**config.mk**
```make
export PLATFORM = ihp-sg13g2
export DESIGN_NAME = wave_bank_reader_flat
export DESIGN_NICKNAME = d
export VERILOG_FILES = /design/src/rtl/wave_pkg.sv /design/src/rtl/wave_bank_reader_if.sv /design/src/rtl/wave_addr_ctr.sv /design/src/rtl/wave_bank_reader.sv /design/src/flat_wrapper.sv
export SDC_FILE = /design/constraint.sdc
export NUM_CORES = 1
export LEC_CHECK = 0
export BUFFER_PORTS_ARGS = -buffer_cell sg13g2_buf_2
export CORE_MARGIN = 25
export CORE_UTILIZATION = 57
export CTS_BUF_LIST = sg13g2_buf_8
export DETAILED_ROUTE_END_ITERATION = 10
export PLACE_DENSITY = 0.88
export SETUP_SLACK_MARGIN = 0.02
export SKIP_LAST_GASP = 1
export SYNTH_ARGS = -nofsm -noshare
export SYNTH_HDL_FRONTEND = slang
export SYNTH_SLANG_ARGS = --single-unit
```
**constraint.sdc**
```tcl
create_clock -name clk -period 1.5 [get_ports clk]
set_input_delay 0.075 -clock clk [delete_from_list [all_inputs] [get_ports clk]]
set_output_delay 0.075 -clock clk [all_outputs]
set_load 0.05 [all_outputs]
```
**src/rtl/wave_pkg.sv**
```systemverilog
`default_nettype none
// ============================================================================
// Module      : wave_pkg
// Description : Shared widths, bank size and FSM state type for the wavetable
//               bank writer/reader pair.
// Revision    : 1.0 - initial release
// ============================================================================
package wave_pkg;

    localparam int DATA_W     = 16;
    localparam int ADDR_W     = 8;
    localparam int BANK_W     = 4;
    localparam int BANK_WORDS = 1 << ADDR_W;

    typedef enum logic [2:0] {
        ST_IDLE    = 3'd0,
        ST_ARMED   = 3'd1,
        ST_READ    = 3'd2,
        ST_CAPTURE = 3'd3,
        ST_STALL   = 3'd4
    } state_t;

endpackage
`default_nettype wire

```
**src/rtl/wave_bank_reader_if.sv**
```systemverilog
`default_nettype none
// ============================================================================
// Module      : wave_bank_reader_if
// Description : Control, RAM read port and sample output bundle of the reader.
// Revision    : 1.0 - initial release
// ============================================================================
interface wave_bank_reader_if;
    import wave_pkg::*;

    logic              enable;
    logic [BANK_W-1:0] WBANK;
    logic              SAMPLE_TICK;
    logic              RD_EN;
    logic [BANK_W-1:0] RBANK;
    logic [ADDR_W-1:0] RADDR;
    logic [DATA_W-1:0] RDATA;
    logic [DATA_W-1:0] SAMPLE;
    logic              SAMPLE_VALID;
    logic              BANK_DONE;
    logic              UNDERRUN;

    modport master (
        input  enable, WBANK, SAMPLE_TICK, RDATA,
        output RD_EN, RBANK, RADDR, SAMPLE, SAMPLE_VALID, BANK_DONE, UNDERRUN
    );

    modport slave (
        output enable, WBANK, SAMPLE_TICK, RDATA,
        input  RD_EN, RBANK, RADDR, SAMPLE, SAMPLE_VALID, BANK_DONE, UNDERRUN
    );

endinterface
`default_nettype wire

```
**src/rtl/wave_addr_ctr.sv**
```systemverilog
`default_nettype none
// ============================================================================
// Module      : wave_addr_ctr
// Description : Bank + address counter; address wraps into the next bank.
// Revision    : 1.0 - initial release
// ============================================================================
module wave_addr_ctr
    import wave_pkg::*;
(
    input  wire logic              clk,
    input  wire logic              rst,
    input  wire logic              adv_i,
    output logic [BANK_W-1:0]      bank_o,
    output logic [ADDR_W-1:0]      addr_o,
    output logic [BANK_W-1:0]      bank_next_o,
    output logic                   addr_last_o
);

    logic [BANK_W-1:0] bank_q;
    logic [ADDR_W-1:0] addr_q;

    assign bank_o      = bank_q;
    assign addr_o      = addr_q;
    assign bank_next_o = bank_q + 1'b1;
    assign addr_last_o = (addr_q == {ADDR_W{1'b1}});

    always_ff @(posedge clk) begin
        if (rst) begin
            bank_q <= '0;
            addr_q <= '0;
        end else if (adv_i) begin
            if (addr_last_o) begin
                addr_q <= '0;
                bank_q <= bank_next_o;
            end else begin
                addr_q <= addr_q + 1'b1;
            end
        end
    end

endmodule
`default_nettype wire

```
**src/rtl/wave_bank_reader.sv**
```systemverilog
`default_nettype none
// ============================================================================
// Module      : wave_bank_reader
// Description : Streams wave RAM samples one bank behind the writer, one per
//               SAMPLE_TICK, flagging underrun when it catches the writer.
// Revision    : 1.0 - initial release
// ============================================================================
module wave_bank_reader
    import wave_pkg::*;
(
    input  wire logic         clk,
    input  wire logic         rst,
    wave_bank_reader_if.master bus
);

    state_t            state_q, state_d;
    logic              pending_q, pending_d;
    logic              rd_en_q;
    logic [DATA_W-1:0] sample_q, sample_d;
    logic              sample_valid_q, sample_valid_d;
    logic              bank_done_q, bank_done_d;
    logic              underrun_q, underrun_d;
    logic              adv;
    logic [BANK_W-1:0] rbank, bank_next;
    logic [ADDR_W-1:0] raddr;
    logic              addr_last;

    wave_addr_ctr u_ctr (
        .clk         (clk),
        .rst         (rst),
        .adv_i       (adv),
        .bank_o      (rbank),
        .addr_o      (raddr),
        .bank_next_o (bank_next),
        .addr_last_o (addr_last)
    );

    always_comb begin
        state_d        = state_q;
        pending_d      = pending_q;
        sample_d       = sample_q;
        sample_valid_d = 1'b0;
        bank_done_d    = 1'b0;
        underrun_d     = underrun_q;
        adv            = 1'b0;

        case (state_q)
            ST_IDLE: begin
                pending_d = 1'b0;
                if (bus.enable && (bus.WBANK != rbank))
                    state_d = ST_ARMED;
            end
            ST_ARMED: begin
                if (bus.SAMPLE_TICK || pending_q) begin
                    state_d   = ST_READ;
                    pending_d = 1'b0;
                end
            end
            ST_READ: begin
                state_d = ST_CAPTURE;
                if (bus.SAMPLE_TICK)
                    pending_d = 1'b1;
            end
            ST_CAPTURE: begin
                sample_d       = bus.RDATA;
                sample_valid_d = 1'b1;
                adv            = 1'b1;
                state_d        = ST_ARMED;
                if (bus.SAMPLE_TICK)
                    pending_d = 1'b1;
                if (addr_last) begin
                    bank_done_d = 1'b1;
                    if (bank_next == bus.WBANK) begin
                        state_d    = ST_STALL;
                        underrun_d = 1'b1;
                        pending_d  = 1'b0;
                    end
                end
            end
            ST_STALL: begin
                pending_d = 1'b0;
                if (bus.WBANK != rbank)
                    state_d = ST_ARMED;
            end
            default: state_d = ST_IDLE;
        endcase

        // Disable parks in IDLE; a capture in flight still delivers its sample
        // and advances, but a wrap here is not a stall on the writer.
        if (!bus.enable) begin
            state_d    = ST_IDLE;
            pending_d  = 1'b0;
            underrun_d = underrun_q;
        end
    end

    always_ff @(posedge clk) begin
        if (rst) begin
            state_q        <= ST_IDLE;
            pending_q      <= 1'b0;
            rd_en_q        <= 1'b0;
            sample_q       <= '0;
            sample_valid_q <= 1'b0;
            bank_done_q    <= 1'b0;
            underrun_q     <= 1'b0;
        end else begin
            state_q        <= state_d;
            pending_q      <= pending_d;
            rd_en_q        <= (state_d == ST_READ);
            sample_q       <= sample_d;
            sample_valid_q <= sample_valid_d;
            bank_done_q    <= bank_done_d;
            underrun_q     <= underrun_d;
        end
    end

    assign bus.RD_EN        = rd_en_q;
    assign bus.RBANK        = rbank;
    assign bus.RADDR        = raddr;
    assign bus.SAMPLE       = sample_q;
    assign bus.SAMPLE_VALID = sample_valid_q;
    assign bus.BANK_DONE    = bank_done_q;
    assign bus.UNDERRUN     = underrun_q;

endmodule
`default_nettype wire
```
**src/flat_wrapper.sv**
```systemverilog
// flat-port wrapper written by rule: the top's interface ports become plain ports
module wave_bank_reader_flat import wave_pkg::*;
  (clk, rst, bus_enable, bus_WBANK, bus_SAMPLE_TICK, bus_RDATA, bus_RD_EN, bus_RBANK, bus_RADDR, bus_SAMPLE, bus_SAMPLE_VALID, bus_BANK_DONE, bus_UNDERRUN);
  wave_bank_reader_if bus_i ();
  input  wire logic clk;
  input  wire logic rst;
  input wire logic [$bits(bus_i.enable)-1:0] bus_enable;
  input wire logic [$bits(bus_i.WBANK)-1:0] bus_WBANK;
  input wire logic [$bits(bus_i.SAMPLE_TICK)-1:0] bus_SAMPLE_TICK;
  input wire logic [$bits(bus_i.RDATA)-1:0] bus_RDATA;
  output wire logic [$bits(bus_i.RD_EN)-1:0] bus_RD_EN;
  output wire logic [$bits(bus_i.RBANK)-1:0] bus_RBANK;
  output wire logic [$bits(bus_i.RADDR)-1:0] bus_RADDR;
  output wire logic [$bits(bus_i.SAMPLE)-1:0] bus_SAMPLE;
  output wire logic [$bits(bus_i.SAMPLE_VALID)-1:0] bus_SAMPLE_VALID;
  output wire logic [$bits(bus_i.BANK_DONE)-1:0] bus_BANK_DONE;
  output wire logic [$bits(bus_i.UNDERRUN)-1:0] bus_UNDERRUN;
  assign bus_i.enable = bus_enable;
  assign bus_i.WBANK = bus_WBANK;
  assign bus_i.SAMPLE_TICK = bus_SAMPLE_TICK;
  assign bus_i.RDATA = bus_RDATA;
  assign bus_RD_EN = bus_i.RD_EN;
  assign bus_RBANK = bus_i.RBANK;
  assign bus_RADDR = bus_i.RADDR;
  assign bus_SAMPLE = bus_i.SAMPLE;
  assign bus_SAMPLE_VALID = bus_i.SAMPLE_VALID;
  assign bus_BANK_DONE = bus_i.BANK_DONE;
  assign bus_UNDERRUN = bus_i.UNDERRUN;
  wave_bank_reader u_core (.clk(clk), .rst(rst), .bus(bus_i));
endmodule
```
==> metrics.cfg, run 1 <==
[floorplanning]
initial_core_util_pct=58.9
fp-row-count=19
dieArea_sq_mm=0.0152
tap_cells=0
ios=56
dieWidth_microns=123
fp.dieH_microns=123
core_sq_mm=0.00521

[drt]
post_drt_wl_per_cell_microns=21.8
vias=1386
metal4WireLength_microns=143
drtPass1Iterations=4
wl_metal2_mm=3.67
drc=0
antenna_left=0
drt_iter0_drc=155
dr_wl_metal3_mm=2.27
highest_layer=Metal4
post_drt_via_cell_ratio=4.97
totalWireLength_mm=6.09

[run_status]
run_status=complete, no violations

[timing]
drv_fanout=0
fmax_mhz=763
rsz0062_at_grt=no
min_period_ps=1310
setup_viol=0
timing.slew.headroom_pct=88.9
fin_skew_ps=3.74
final.period_utilization_pct=87.3
hold_viol=0
tns_ps=0
drv_slew=0
worst_slew_pin_slew_ps=279

[logic_synthesis]
synth_top_area_share_pct=57.6
synth_area_leaders=dfrbpq_1 58%, nand2_1 9.2%, a21oi_1 5.3%
synthesis.area_sq_mm=0.00306
syn_inst=175
netlist-cell-type-count=27
synth_seq_cells=36
ys_seq_area_share_pct=57.6
ys_warn_count=1
synth_area_per_cell_sq_um=17.5
yosysTopAreaCell=dfrbpq_1

[final_layout]
syn2layout_area_growth_pct=32.1
drive_above_1_share_pct=23.7
fillCellCount=228
diodes=0
nets=301

[clock_tree]
cts_root_buffer=buf_8
postCtsSetupBuffers=0
cts_tree=done
clk_pin_slew_ps=30
cts_hold_buffers=0
insertion_delay_ps=170
cts_buffers=9
cts_buffer_depth=2
cts.sinks=36
cts-resized-gates=0
cts.htree.levels=3

[critical_path]
end_kind=flip-flop
r2r_setup_slack_ps=190
cp_max_fo=8
endpoint=u_core.u_ctr.bank_o[3]$_SDFFE_PP0P_
required_ps=1550
reg2reg_from=u_core.state_q[0]$_SDFF_PP0_
crit_start=u_core.state_q[0]$_SDFF_PP0_
start_kind=flip-flop
arrival_ps=1360
r2r_cells=5
critical_path_class=flip-flop to flip-flop
r2r-end=u_core.u_ctr.bank_o[3]$_SDFFE_PP0P_

[power]
ir_drop_mv=2.69
p_comb_share_pct=3.2
p_seq_share_pct=63.1
switchingPower_mw=0.295
power.density_mw_per_mm2=513
total_power_mw=2.08
leakagePower_nw=94.9
swShare_pct=14.2
p_clk_share_pct=33.8
internal-power_mw=1.78

[global_routing]
overflow=0
grt_pass1_vias=1462
antenna_found_initial=0
grt_use_total_pct=5.85
grt_max_degree=9
grt_pass1_wl_mm=9.73

[worst_hold_path]
hp-class=primary input to flip-flop
min_path_cells=3

[run]
cap_violations=0

[place]
gp_congestion=0.493
dp_hpwl_mm=4.84
place.port_buffers=55

[how the worst min path moves through the flow]
stage | start | end | slack, ps
floorplan | rst | u_core.bus.SAMPLE_VALID$_SDFF_PP0_ | 140
global placement | bus_RDATA[5] | u_core.bus.SAMPLE[5]$_SDFFE_PP0P_ | 240
detailed placement | bus_RDATA[5] | u_core.bus.SAMPLE[5]$_SDFFE_PP0P_ | 250
CTS | bus_RDATA[5] | u_core.bus.SAMPLE[5]$_SDFFE_PP0P_ | 60
global route | bus_RDATA[3] | u_core.bus.SAMPLE[3]$_SDFFE_PP0P_ | 60
finish | bus_RDATA[5] | u_core.bus.SAMPLE[5]$_SDFFE_PP0P_ | 70
[flip-flops by register name, summed over array words and instances, names as in the netlist]
signal / count
u_core.bus.UNDERRUN: 1
u_core.u_ctr.bank_o: 4
u_core.bus.SAMPLE_VALID: 1
u_core.bus.SAMPLE: 16
u_core.bus.RD_EN: 1
u_core.u_ctr.addr_o: 8
u_core.pending_q: 1
u_core.state_q: 3
u_core.bus.BANK_DONE: 1
[power by group through the flow]
stage | registers, mW | logic, mW | clock network [mW]
after detailed placement | 1.32 | 0.0641 | 0
after floorplan | 1.32 | 0.0307 | 0
after global routing | 1.31 | 0.0734 | 0.764
after global placement | 1.32 | 0.0633 | 0
after CTS | 1.31 | 0.0643 | 0.718
final | 1.31 | 0.0656 | 0.702
[synthesized netlist by cell type]
cell type,number
a21oi_1,18
or2_1,2
xor2_1,9
nand2_1,39
nor4_2,1
buf_4,1
nor3_1,4
buf_1,4
nor2_1,15
and3_1,1
dfrbpq_1,36
nand4_1,4
a21o_1,2
nor4_1,1
mux2_1,2
o21ai_1,3
inv_1,1
nor2b_1,4
buf_2,2
nor2_2,1
nand3b_1,2
and2_1,5
xnor2_1,6
nand2b_1,4
a22oi_1,2
tiehi,1
nand3_1,5
[logic make-up (layout without fill, tap and decap cells)]
group / count (synthesis) / after routing / synth area share (%)
compound gates: 25 / 25 / 7.75
mux: 2 / 2 / 1.18
xor+xnor: 15 / 15 / 7.10
simple gates: 88 / 88 / 24.0
buf+inv: 8 / 77 / 2.19
other cells: 1 / 36 / 0.237
flops: 36 / 36 / 57.6
[cells in the final DEF, fill, tap and decap left out, drive strengths merged]
master   n
xnor2    6
mux2     2
nand3    5
xor2     9
nand3b   2
nor2    16
nand2b   4
nor2b    4
buf     72
o21ai    3
a21o     2
tiehi   36
and2     5
nor4     2
inv      5
nor3     4
or2      2
a22oi    2
nand4    4
and3     1
nand2   39
dfrbpq  36
a21oi   18
[layer usage]
layer   vias up  global-route usage [%]
Metal4        0                       0
Metal2      581                    16.3
Metal5        -                       0
Metal1      779                       -
Metal3       26                    8.06
[area by class of cell]
class	count	area (sq um)	area share (%)
Timing Repair Buffer	63	557	13.8
Tie cell	36	261	6.45
Sequential cell	36	1760	43.6
Clock buffer	9	212	5.24
Multi-Input combinational cell	130	1230	30.3
Inverter	1	5.44	0.134
Clock inverter	4	21.8	0.538
[stage by stage]
step	util [%]	setup WS (ps)	std cells	hold WS, ps	cell area [sq um]
after global placement	73.3	268	266	245	3810
after global routing	77.8	47.0	279	61.7	4050
after floorplan	-	287	210	138	3320
final	77.8	190	279	74.6	4050
after CTS	77.8	190	279	63.8	4050
after detailed placement	73.3	208	266	249	3810
[critical path, cell delays in order (launching register included)]
cell and delay (ps):
dfrbpq_1 250, nand3b_1 290, nor4_2 320, nand3_1 160, xor2_1 130, nor2_1 50
Note: power is estimated with default switching activity, not from simulation.
==> run 2, diff against run 1 <==
--- a/config.mk
+++ b/config.mk
@@ -10,6 +10,7 @@
 export CORE_UTILIZATION = 57
 export CTS_BUF_LIST = sg13g2_buf_8
 export DETAILED_ROUTE_END_ITERATION = 10
+export MAX_ROUTING_LAYER = Metal4
 export PLACE_DENSITY = 0.88
 export SETUP_SLACK_MARGIN = 0.02
 export SKIP_LAST_GASP = 1
==> metrics.cfg, run 2 (synthesized netlist as in run 1, its figures left out) <==
[run_status]
run_status=complete, no violations

[worst_hold_path]
hp-class=primary input to flip-flop
min_from=bus_RDATA[5]

[global_routing]
antenna_found_initial=0  ; unchanged
grt_use_total_pct=8.15  ; +2.3 points
grt_pass1_vias=1466  ; +0.27%
grt_pass1_wl_mm=9.78  ; +0.59%
grt_max_degree=9  ; unchanged
overflow=0  ; unchanged

[clock_tree]
cts_tree=done
cts_buffers=9  ; unchanged
insertion_delay_ps=170  ; about the same
postCtsSetupBuffers=0  ; unchanged
cts_buffer_depth=2  ; unchanged
cts-resized-gates=0  ; unchanged
cts.htree.levels=3  ; unchanged
cts_root_buffer=buf_8
cts_hold_buffers=0  ; unchanged
cts.sinks=36  ; unchanged
clk_pin_slew_ps=30  ; about the same

[timing]
fin_skew_ps=4.11  ; +0.377 ps
drv_slew=0  ; unchanged
rsz0062_at_grt=no
tns_ps=0  ; unchanged
worst_slew_pin_slew_ps=278  ; -1.43 ps
setup_viol=0  ; unchanged
final.setup.worst_slack_ps=189  ; -0.903 ps
final.period_utilization_pct=87.4  ; about the same
min_period_ps=1310  ; +0.903 ps
fmax_mhz=763  ; about the same
timing.slew.headroom_pct=88.9  ; about the same
hold_ws_ps=73.0  ; -1.59 ps
drv_fanout=0  ; unchanged
hold_viol=0  ; unchanged

[final_layout]
final_util_pct=77.8  ; unchanged
layout.cells.non_filler=279  ; unchanged
largest_reg_flops=16  ; unchanged
drive_above_1_share_pct=23.7  ; unchanged
final_cell_mix=55 x buf_2, 39 x nand2_1, 36 x dfrbpq_1, 36 x tiehi, 18 x a21oi_1
mostFrequentLayoutCell=buf_2
syn2layout_area_growth_pct=32.1  ; unchanged
diodes=0  ; unchanged
nets=301  ; unchanged

[floorplanning]
core_sq_mm=0.00521  ; unchanged
ios=56  ; unchanged
tap_cells=0  ; unchanged
fp.dieH_microns=123  ; unchanged
initial_core_util_pct=58.9  ; unchanged
fp-row-count=19  ; unchanged
dieWidth_microns=123  ; unchanged
dieArea_sq_mm=0.0152  ; unchanged

[power]
ir_drop_mv=2.69  ; about the same
power.density_mw_per_mm2=514  ; +0.15%
leakagePower_nw=94.9  ; unchanged

[critical_path]
required_ps=1550  ; about the same
end_kind=flip-flop
reg2reg_from=u_core.state_q[0]$_SDFF_PP0_
arrival_ps=1360  ; about the same
critical_path_class=flip-flop to flip-flop
start_kind=flip-flop
crit_start=u_core.state_q[0]$_SDFF_PP0_
cp_max_fo=8  ; unchanged

[drt]
post_drt_via_cell_ratio=4.96  ; about the same
post_drt_wl_per_cell_microns=21.8  ; about the same
drc=0  ; unchanged
totalWireLength_mm=6.09  ; about the same
vias=1385  ; -0.072%
drtPass1Iterations=5  ; +1
antenna_left=0  ; unchanged
drt_iter0_drc=135  ; -13%

[place]
gp_congestion=0.607  ; +23%
dpl.cell_count=266  ; unchanged
post-place-ws_ps=208  ; unchanged
dp_hpwl_mm=4.84  ; unchanged
place.port_buffers=55  ; unchanged

[run]
cap_violations=0  ; unchanged

[run 2: cell counts in the layout (fill, tap and decap cells not counted)]
No cell type changed its count.
[run 2: path summary, 6_finish.rpt]
check	end	slack (ps)	cells after the start
worst min-delay path	u_core.bus.SAMPLE[5]$_SDFFE_PP0P_	70	3
worst max register to register	u_core.u_ctr.bank_o[3]$_SDFFE_PP0P_	190	5
worst max-delay path	u_core.u_ctr.bank_o[3]$_SDFFE_PP0P_	190	5
worst min register to register	u_core.bus.UNDERRUN$_SDFFE_PP0P_	290	2
[run 2: layer usage]
metal,track usage [%],part of all wire (%),vias to the layer above,wire (microns)
Metal1,-,-,778,-
Metal2,16.4,60,584,3640
Metal3,8.08,38,23,2300
Metal4,0,2.4,0,144
Metal5,-,0,-,0
[run 2: final cells by class]
cell class	instances	area (sq um)
flip-flops and latches	36	1760
multi-input cells	130	1230
fillers	228	1160
repair buffers	63	557
tie cells	36	261
clock buffers	9	212
clock inverters	4	21.8
inverters	1	5.44
[run 2: report_power, final]
| group | switching (mW) | internal (mW) |
|---|---|---|
| clock network | 0.257 | 0.447 |
| logic | 0.0379 | 0.0275 |
| registers | 0.00317 | 1.31 |
[run 2: per-stage QoR]
stage,total power [mW],cell area (sq um)
finish,2.08,4050
detailed placement,1.38,3810
floorplan,1.35,3320
global route,2.15,4050
CTS,2.09,4050
global placement,1.38,3810
[run 2: critical path, cell delays in order (launching register included)]
cell	delay, ps
dfrbpq_1	250
nand3b_1	290
nor4_2	320
nand3_1	160
xor2_1	130
nor2_1	50
==> run 3, diff against run 2 <==
--- a/config.mk
+++ b/config.mk
@@ -12,6 +12,7 @@
 export DETAILED_ROUTE_END_ITERATION = 10
 export MAX_ROUTING_LAYER = Metal4
 export PLACE_DENSITY = 0.88
+export REMOVE_ABC_BUFFERS = 1
 export SETUP_SLACK_MARGIN = 0.02
 export SKIP_LAST_GASP = 1
 export SYNTH_ARGS = -nofsm -noshare
==> metrics.cfg, run 3 (synthesized netlist as in run 1, its figures left out) <==
[drt]
totalWireLength_mm=6.35  ; +4.3%
vias=1403  ; +1.3%
post_drt_wl_per_cell_microns=22.6  ; +3.6%
drtPass1Iterations=4  ; -1
post_drt_via_cell_ratio=4.99  ; +0.58%
drt_iter0_drc=159  ; +18%
antenna_left=0  ; unchanged
drc=0  ; unchanged

[clock_tree]
clk_pin_slew_ps=30  ; about the same
cts-resized-gates=0  ; unchanged
cts.htree.levels=3  ; unchanged
postCtsSetupBuffers=0  ; unchanged
cts_buffer_depth=2  ; unchanged
cts_hold_buffers=0  ; unchanged
cts_buffers=9  ; unchanged
cts_tree=done
cts.sinks=36  ; unchanged
insertion_delay_ps=170  ; about the same
cts_root_buffer=buf_8

[place]
dp_hpwl_mm=5.00  ; +3.4%
post-place-ws_ps=320  ; +112 ps
gp_congestion=0.586  ; -3.5%
dpl.cell_count=268  ; +0.75%
place.port_buffers=55  ; unchanged

[run]
cap_violations=0  ; unchanged

[floorplanning]
fp-row-count=19  ; unchanged
initial_core_util_pct=58.9  ; unchanged
tap_cells=0  ; unchanged
dieArea_sq_mm=0.0152  ; unchanged
ios=56  ; unchanged
core_sq_mm=0.00521  ; unchanged
fp.dieH_microns=123  ; unchanged
dieWidth_microns=123  ; unchanged

[final_layout]
mostFrequentLayoutCell=buf_2
final_cell_mix=56 x buf_2, 39 x nand2_1, 36 x dfrbpq_1, 36 x tiehi, 18 x a21oi_1
largest_reg_flops=16  ; unchanged
nets=303  ; +0.66%
multi_input_area_sq_mm=0.00123  ; unchanged
fillCellCount=218  ; -4.4%
layout.cells.non_filler=281  ; +0.72%
diodes=0  ; unchanged
register_area_sq_mm=0.00176  ; unchanged
drive_above_1_share_pct=23.8  ; +0.19 points
syn2layout_area_growth_pct=32.6

[timing]
timing.slew.headroom_pct=89.3  ; +0.40 points
final.setup.worst_slack_ps=282  ; +93.0 ps
drv_fanout=0  ; unchanged
hold_ws_ps=76.5  ; +3.51 ps
fin_skew_ps=1.13  ; -2.98 ps
min_period_ps=1220  ; -93.0 ps
rsz0062_at_grt=no
hold_viol=0  ; unchanged
drv_slew=0  ; unchanged
worst_slew_pin_slew_ps=268  ; -9.98 ps
final.period_utilization_pct=81.2  ; -6.2 points
tns_ps=0  ; unchanged
fmax_mhz=821  ; +7.6%
setup_viol=0  ; unchanged

[global_routing]
grt_pass1_wl_mm=10.1  ; +3.7%
antenna_found_initial=0  ; unchanged
grt_pass1_vias=1505  ; +2.7%
overflow=0  ; unchanged
grt_use_total_pct=8.43  ; +0.28 points
grt_max_degree=9  ; unchanged

[power]
ir_drop_mv=4.81  ; +79%
total_power_mw=2.08  ; about the same
power.density_mw_per_mm2=511  ; -0.50%
leakagePower_nw=95.6  ; +0.72%

[critical_path]
required_ps=1540  ; about the same
end_kind=flip-flop
cp_max_fo=7  ; -1
worst_path_max_delay_cell=dfrbpq_1
arrival_ps=1260  ; -100 ps
crit_path_max_incr_delay_ps=230  ; -90 ps
critical_path_class=flip-flop to flip-flop
crit_family=simple AND/OR/NAND/NOR gates
start_kind=flip-flop
path_buf_inv=1  ; +1
worstPathCellList=nand3b_1 > buf_1 > nor2_2 > nand4_1 > xor2_1 > nor2_1

[worst_hold_path]
hp-class=primary input to flip-flop

[run_status]
run_status=complete, no violations

## run 3: cell count changes in the layout (fill, tap and decap cells not counted), sizes merged
| cell | delta |
|---|---|
| buf | +2 |
## run 3: final timing paths
kind | from | to | slack, ps | cells after the start
max | u_core.state_q[2]$_SDFF_PP0_ | u_core.u_ctr.addr_o[7]$_SDFFE_PP0P_ | 280 | 6
min | bus_RDATA[1] | u_core.bus.SAMPLE[1]$_SDFFE_PP0P_ | 80 | 3
max reg2reg | u_core.state_q[2]$_SDFF_PP0_ | u_core.u_ctr.addr_o[7]$_SDFFE_PP0P_ | 280 | 6
min reg2reg | u_core.bus.UNDERRUN$_SDFFE_PP0P_ | u_core.bus.UNDERRUN$_SDFFE_PP0P_ | 290 | 2
## run 3: area by class of cell
cell class / instances / share of cell area, %
Tie cell: 36 / 6.43
Clock buffer: 9 / 5.22
Sequential cell: 36 / 43.4
Multi-Input combinational cell: 130 / 30.2
Clock inverter: 4 / 0.536
Inverter: 1 / 0.134
Timing Repair Buffer: 65 / 14.1
## run 3: tightest hold or removal path: stages
cell	delay [ps]
buf_2	60
nand2_1	30
a21oi_1	50
## run 3: power by group
| group | switching [mW] | internal, mW | total [mW] |
|---|---|---|---|
| Combinational | 0.0392 | 0.0279 | 0.0671 |
| Clock | 0.254 | 0.447 | 0.701 |
| Sequential | 0.00320 | 1.31 | 1.31 |
## run 3: layer usage
| metal | up-vias | track usage, % | wire [microns] |
|---|---|---|---|
| Metal2 | 594 | 17.9 | 3910 |
| Metal5 | - | - | 0 |
| Metal3 | 24 | 7.64 | 2300 |
| Metal1 | 785 | - | - |
| Metal4 | 0 | 0 | 140 |
## run 3: through the flow
step | area (sq um) | util (%)
5_1_grt | 4060 | 78.1
6_report | 4060 | 78.1
2_1_floorplan | 3260 | -
4_1_cts | 4060 | 78.1
3_5_place_dp | 3830 | 73.6
3_3_place_gp | 3830 | 73.6
